File: config.mk
export PLATFORM = ihp-sg13g2
export DESIGN_NAME = ethernet_udp_header_parser
export DESIGN_NICKNAME = d
export VERILOG_FILES = /design/src/rtl/ethernet_udp_header_parser.sv
export SDC_FILE = /design/constraint.sdc
export NUM_CORES = 1
export LEC_CHECK = 0
export BUFFER_PORTS_ARGS = -buffer_cell sg13g2_buf_4
export CAP_MARGIN = 5
export CORE_ASPECT_RATIO = 0.9
export CORE_MARGIN = 35
export CORE_UTILIZATION = 38
export CTS_CLUSTER_SIZE = 8
export DETAILED_ROUTE_END_ITERATION = 7
export PLACE_DENSITY = 0.66
export REMOVE_ABC_BUFFERS = 1
export SYNTH_ARGS = -nofsm -noshare
export SYNTH_HDL_FRONTEND = slang
export SYNTH_SLANG_ARGS = --single-unit
export TNS_END_PERCENT = 50
File: constraint.sdc
create_clock -name i_clk -period 1.4 [get_ports i_clk]
set_input_delay 0.35 -clock i_clk [delete_from_list [all_inputs] [get_ports i_clk]]
set_output_delay 0.35 -clock i_clk [all_outputs]
set_load 0.01 [all_outputs]
File: src/rtl/ethernet_udp_header_parser.sv
// Byte-serial Eth+IPv4+UDP header parser. Verdict is a one-cycle pulse in DONE.
// Optional IPv4 header checksum verification is enabled by defining IP_CSUM_CHECK_EN.
module ethernet_udp_header_parser #(
    parameter logic [47:0] LOCAL_MAC  = 48'h02_00_00_00_00_01,
    parameter bit          MAC_FILTER = 1'b1
) (
    input  logic        i_clk,
    input  logic        i_reset_n,
    input  logic [7:0]  i_msg_word,
    input  logic        i_preambule_valid,
    output logic [47:0] o_dst_mac,
    output logic [47:0] o_src_mac,
    output logic [15:0] o_ethertype,
    output logic [31:0] o_src_ip,
    output logic [31:0] o_dst_ip,
    output logic [15:0] o_src_port,
    output logic [15:0] o_dst_port,
    output logic [15:0] o_udp_len,
    output logic        o_busy,
    output logic        o_hdr_valid,
    output logic        o_hdr_error,
    output logic [2:0]  o_fsm_state
);
    // Handshake: i_preambule_valid is a strobe with no ready; header bytes follow
    // on consecutive cycles, and o_hdr_valid/o_hdr_error are mutually exclusive strobes.
    typedef enum logic [2:0] {
        S_IDLE = 3'd0,
        S_ETH  = 3'd1,
        S_IP   = 3'd2,
        S_UDP  = 3'd3,
        S_DONE = 3'd4
    } state_t;

    state_t      state_q, state_d;
    logic [5:0]  cnt_q, cnt_d;
    logic        err_q, err_d;
    logic [47:0] sh_dst_mac_q, sh_dst_mac_d, sh_src_mac_q, sh_src_mac_d;
    logic [15:0] sh_eth_q, sh_eth_d;
    logic [31:0] sh_src_ip_q, sh_src_ip_d, sh_dst_ip_q, sh_dst_ip_d;
    logic [15:0] sh_src_port_q, sh_src_port_d, sh_dst_port_q, sh_dst_port_d;
    logic [15:0] sh_udp_len_q, sh_udp_len_d;
    logic [47:0] dst_mac_q, dst_mac_d, src_mac_q, src_mac_d;
    logic [15:0] eth_q, eth_d;
    logic [31:0] src_ip_q, src_ip_d, dst_ip_q, dst_ip_d;
    logic [15:0] src_port_q, src_port_d, dst_port_q, dst_port_d;
    logic [15:0] udp_len_q, udp_len_d;
    logic [47:0] dst_next;
    logic        hdr_ok;
`ifdef IP_CSUM_CHECK_EN
    logic [19:0] csum_q, csum_d;
    logic [16:0] fold1;
    logic [15:0] fold2;
`endif

    always_comb begin
        state_d       = state_q;
        cnt_d         = cnt_q;
        err_d         = err_q;
        sh_dst_mac_d  = sh_dst_mac_q;
        sh_src_mac_d  = sh_src_mac_q;
        sh_eth_d      = sh_eth_q;
        sh_src_ip_d   = sh_src_ip_q;
        sh_dst_ip_d   = sh_dst_ip_q;
        sh_src_port_d = sh_src_port_q;
        sh_dst_port_d = sh_dst_port_q;
        sh_udp_len_d  = sh_udp_len_q;
        dst_mac_d     = dst_mac_q;
        src_mac_d     = src_mac_q;
        eth_d         = eth_q;
        src_ip_d      = src_ip_q;
        dst_ip_d      = dst_ip_q;
        src_port_d    = src_port_q;
        dst_port_d    = dst_port_q;
        udp_len_d     = udp_len_q;
        dst_next      = {sh_dst_mac_q[39:0], i_msg_word};
        hdr_ok        = !err_q;
`ifdef IP_CSUM_CHECK_EN
        csum_d = csum_q;
        fold1  = {1'b0, csum_q[15:0]} + {13'd0, csum_q[19:16]};
        fold2  = fold1[15:0] + {15'd0, fold1[16]};
        hdr_ok = !err_q && (fold2 == 16'hFFFF);
`endif

        case (state_q)
            S_ETH, S_IP, S_UDP: begin
                cnt_d = cnt_q + 6'd1;
                if (cnt_q inside {[6'd0:6'd5]})   sh_dst_mac_d  = dst_next;
                if (cnt_q inside {[6'd6:6'd11]})  sh_src_mac_d  = {sh_src_mac_q[39:0], i_msg_word};
                if (cnt_q inside {[6'd12:6'd13]}) sh_eth_d      = {sh_eth_q[7:0], i_msg_word};
                if (cnt_q inside {[6'd26:6'd29]}) sh_src_ip_d   = {sh_src_ip_q[23:0], i_msg_word};
                if (cnt_q inside {[6'd30:6'd33]}) sh_dst_ip_d   = {sh_dst_ip_q[23:0], i_msg_word};
                if (cnt_q inside {[6'd34:6'd35]}) sh_src_port_d = {sh_src_port_q[7:0], i_msg_word};
                if (cnt_q inside {[6'd36:6'd37]}) sh_dst_port_d = {sh_dst_port_q[7:0], i_msg_word};
                if (cnt_q inside {[6'd38:6'd39]}) sh_udp_len_d  = {sh_udp_len_q[7:0], i_msg_word};
                // The MAC filter is judged once the whole destination address is in.
                if (cnt_q == 6'd5 && MAC_FILTER &&
                    dst_next != LOCAL_MAC && dst_next != 48'hFFFF_FFFF_FFFF) err_d = 1'b1;
                if (cnt_q == 6'd13 && {sh_eth_q[7:0], i_msg_word} != 16'h0800) err_d = 1'b1;
                if (cnt_q == 6'd14 && i_msg_word != 8'h45) err_d = 1'b1;
                if (cnt_q == 6'd23 && i_msg_word != 8'h11) err_d = 1'b1;
`ifdef IP_CSUM_CHECK_EN
                if (cnt_q inside {[6'd14:6'd33]})
                    csum_d = csum_q + (cnt_q[0] ? {12'd0, i_msg_word} : {4'd0, i_msg_word, 8'd0});
`endif
                if (state_q == S_ETH && cnt_q == 6'd13) state_d = S_IP;
                if (state_q == S_IP  && cnt_q == 6'd33) state_d = S_UDP;
                if (state_q == S_UDP && cnt_q == 6'd41) state_d = S_DONE;
            end
            S_DONE: begin
                state_d = S_IDLE;
                cnt_d   = 6'd0;
                if (hdr_ok) begin
                    dst_mac_d  = sh_dst_mac_q;
                    src_mac_d  = sh_src_mac_q;
                    eth_d      = sh_eth_q;
                    src_ip_d   = sh_src_ip_q;
                    dst_ip_d   = sh_dst_ip_q;
                    src_port_d = sh_src_port_q;
                    dst_port_d = sh_dst_port_q;
                    udp_len_d  = sh_udp_len_q;
                end
            end
            default: ;
        endcase

        // A new preamble always wins over an in-flight header; output loading in DONE is kept.
        if (i_preambule_valid) begin
            state_d       = S_ETH;
            cnt_d         = 6'd0;
            err_d         = 1'b0;
            sh_dst_mac_d  = '0;
            sh_src_mac_d  = '0;
            sh_eth_d      = '0;
            sh_src_ip_d   = '0;
            sh_dst_ip_d   = '0;
            sh_src_port_d = '0;
            sh_dst_port_d = '0;
            sh_udp_len_d  = '0;
`ifdef IP_CSUM_CHECK_EN
            csum_d = '0;
`endif
        end
    end

    always_ff @(posedge i_clk or negedge i_reset_n) begin
        if (!i_reset_n) begin
            state_q       <= S_IDLE;
            cnt_q         <= '0;
            err_q         <= 1'b0;
            sh_dst_mac_q  <= '0;
            sh_src_mac_q  <= '0;
            sh_eth_q      <= '0;
            sh_src_ip_q   <= '0;
            sh_dst_ip_q   <= '0;
            sh_src_port_q <= '0;
            sh_dst_port_q <= '0;
            sh_udp_len_q  <= '0;
            dst_mac_q     <= '0;
            src_mac_q     <= '0;
            eth_q         <= '0;
            src_ip_q      <= '0;
            dst_ip_q      <= '0;
            src_port_q    <= '0;
            dst_port_q    <= '0;
            udp_len_q     <= '0;
`ifdef IP_CSUM_CHECK_EN
            csum_q        <= '0;
`endif
        end else begin
            state_q       <= state_d;
            cnt_q         <= cnt_d;
            err_q         <= err_d;
            sh_dst_mac_q  <= sh_dst_mac_d;
            sh_src_mac_q  <= sh_src_mac_d;
            sh_eth_q      <= sh_eth_d;
            sh_src_ip_q   <= sh_src_ip_d;
            sh_dst_ip_q   <= sh_dst_ip_d;
            sh_src_port_q <= sh_src_port_d;
            sh_dst_port_q <= sh_dst_port_d;
            sh_udp_len_q  <= sh_udp_len_d;
            dst_mac_q     <= dst_mac_d;
            src_mac_q     <= src_mac_d;
            eth_q         <= eth_d;
            src_ip_q      <= src_ip_d;
            dst_ip_q      <= dst_ip_d;
            src_port_q    <= src_port_d;
            dst_port_q    <= dst_port_d;
            udp_len_q     <= udp_len_d;
`ifdef IP_CSUM_CHECK_EN
            csum_q        <= csum_d;
`endif
        end
    end

    assign o_dst_mac   = dst_mac_q;
    assign o_src_mac   = src_mac_q;
    assign o_ethertype = eth_q;
    assign o_src_ip    = src_ip_q;
    assign o_dst_ip    = dst_ip_q;
    assign o_src_port  = src_port_q;
    assign o_dst_port  = dst_port_q;
    assign o_udp_len   = udp_len_q;
    assign o_busy      = (state_q == S_ETH) || (state_q == S_IP) || (state_q == S_UDP);
    assign o_hdr_valid = (state_q == S_DONE) && hdr_ok;
    assign o_hdr_error = (state_q == S_DONE) && !hdr_ok;
    assign o_fsm_state = state_q;
endmodule

==> metrics <==
area leader, netlist dfrbpq_1; max-fanout violation count 1; post-route cell area between 40000 and 50000 um^2; final worst path period need approximately 1.4 ns; H-tree levels 4; Lkg Pwr about 3300 nW; Die H between 300 and 400 um; actual slew at the worst max-slew pin roughly 0.33 ns; register area share after synthesis 64.2%; pre-CTS setup slack -0.103 ns; Synth area leaders dfrbpq_1 (64%), mux2_1 (12%), nand2_1 (8.2%); area share of the largest cell type after synthesis about 64%; Initial Utilization 38.6%; CTS Root Cell buf_16; largest net degree at the start of global routing 17; RSZ-0062 raised after global routing yes; CTS tree built; buffer depth of the longest clock path 3; Most common cell on crit path buf_8; fillcell total between 4000 and 5000; Setup TNS 0 ns; CTS Buf Count 75; n_taps 0; first-pass GRT wire length about 110000 um; worst IR drop on VDD ~12000 uV; gr ovfl total 0; Vias between 10000 and 15000; Worst EP arrival approximately 1.0 ns; Layout area overhead 24.4%; Synth warnings 1; Hold Crit Depth 3; Placed Area slightly below 40000 um^2; Die Width just under 400 um; FF/Latch Area ~22000 um^2; CP cell instances nor2_2 > buf_2 > nand3_1 > buf_8 > inv_4 > buf_8; status complete, but fails checks; Tcrit/Tclk final between 90% and 100%; fraction of layout cells with a size suffix above 1 between 20% and 30%; Crit. End Element primary output; placed cells about 2000; DRT iter0 DRCs 586; flops & latches, synth between 400 and 500; Max Slew Vio Count 0; critical path startpoint category register; initial antenna violation count 0; r2r worst-path depth 8; Core Region 90500 um^2; hold_buf cts 0; syn_area_per_cell around 22 um^2; Power per Cell Area approximately 730 nW/um^2; footprint of the multi-input gates between 10000 and 15000 um^2; Finished Layout Cells 2083; Post-layout nets ~2100; clock slew at reported path FFs about 0.03 ns; fmax about 740 MHz; WL/cell approximately 36 um; commonest non-fill, non-tap cell in the layout dfrbpq_1; setup violators final 0; Post-Syn Instances 1584; clk_skew 0.00615 ns; Max-Cap Viols 0; Clock Latency Late Sink 0.32 ns; Netlist Area Pre-Place between 30000 and 40000 um^2; r2r setup slk 0.08 ns; highest-count cells in the layout ignoring fill and taps dfrbpq_1 (457), nand2_1 (396), buf_4 (265); antenna diode count 0; violated checks max-fanout violations; I/O pin count between 200 and 250; Rel. slew slack ~87%; endpoints failing hold 0; fin worst setup slack around 0.042 ns; # clock sinks around 460; DR pass1 iterations 7; PortBufs 240; Critical Path Fanout Max 3; Remaining DRCs 0; Critical-path top delay cell dfrbpq_1; HP Class in -> reg; critical path class reg -> out; Total GRT Usage 6.93%; GP Congestion roughly 0.54; Critical Path RT 1.05 ns; commonest register cell after synthesis dfrbpq_1; cell row count 75; number of global-route vias before repair about 14000; die area ~140000 um^2; crit-path max cell delay 0.18 ns; post-synth cell types 33; DRT Wirelength approximately 75000 um; Detail Route Antenna Nets 0; DP HPWL between 50000 and 60000 um; Via-to-Cell Ratio slightly above 6
[per-stage QoR]
step,total power [mW],utilization (%),hold slack [ns]
global route,32.4,48.0,0.210
detailed placement,19.4,43.7,0.288
floorplan,18.5,-,0.271
finish,31.7,48.0,0.252
global placement,19.3,43.7,0.285
CTS,31.9,47.9,0.215
[critical path: cells and delay by family, from the launching register on]
kind          cells  cell delay, ns
simple gates      2            0.20
flops             1            0.18
buf+inv           4            0.30
[final timing paths]
path | start | endpoint
min in group asynchronous | i_reset_n | o_dst_mac[44]
max reg2reg | cnt_q[2] | sh_eth_q[14]
max | o_fsm_state[1] | o_hdr_valid
min reg2reg | sh_dst_mac_q[40] | sh_dst_mac_q[40]
min | i_msg_word[5] | sh_dst_mac_q[5]
max in group asynchronous | i_reset_n | o_dst_mac[6]
[cell usage after synthesis (7+ instances only)]
cell type,n
a21oi_1,182
a21oi_2,31
buf_1,38
buf_2,32
buf_4,20
buf_8,27
dfrbpq_1,458
inv_1,7
mux2_1,238
nand2_1,397
nand2_2,31
nand4_1,21
nor2b_1,21
nor4_1,15
o21ai_1,7
[flip-flops by register name (all words and copies together), names as in the netlist]
signal and count:
o_dst_mac 48, o_src_mac 48, sh_dst_mac_q 48, sh_src_mac_q 48
o_dst_ip 32, o_src_ip 32, sh_dst_ip_q 32, sh_src_ip_q 32
o_dst_port 16, o_ethertype 16, o_src_port 16, o_udp_len 16
sh_dst_port_q 16, sh_eth_q 16, sh_src_port_q 16, sh_udp_len_q 16
cnt_q 6, o_fsm_state 3, err_q 1
[area by class of cell]
class | instances | share of cell area [%]
Clock buffer | 82 | 8.56
Inverter | 9 | 0.159
Multi-Input combinational cell | 1000 | 25.2
Sequential cell | 458 | 51.6
Timing Repair Buffer | 534 | 14.5
[routing by layer]
| layer | vias up | wire (um) | GRT usage (%) |
|---|---|---|---|
| Metal1 | 6735 | - | - |
| Metal2 | 6061 | 38400 | 16.1 |
| Metal3 | 164 | 35600 | 12.0 |
| Metal4 | 0 | 1010 | 0 |
| Metal5 | - | 0 | 0 |
[what timing repair did]
item | 4_1_cts | 5_1_grt
setup buffers | 8 | 3
pin swaps | 2 | 6
resized for setup | 8 | 19
setup endpoints to repair | 41 | 101
[power by group]
group	total [mW]	switching, mW	internal, mW
Sequential	18.2	0.133	18.1
Combinational	1.00	0.550	0.454
Clock	12.5	4.01	8.50
[logic make-up after synthesis]
kind of cell | Yosys count | synth area share, %
simple gates | 531 | 12.3
flops | 458 | 64.2
mux | 238 | 12.4
compound gates | 225 | 6.39
buf+inv | 126 | 4.46
xor+xnor | 6 | 0.249
No activity file was read; power rests on OpenSTA's default activity.
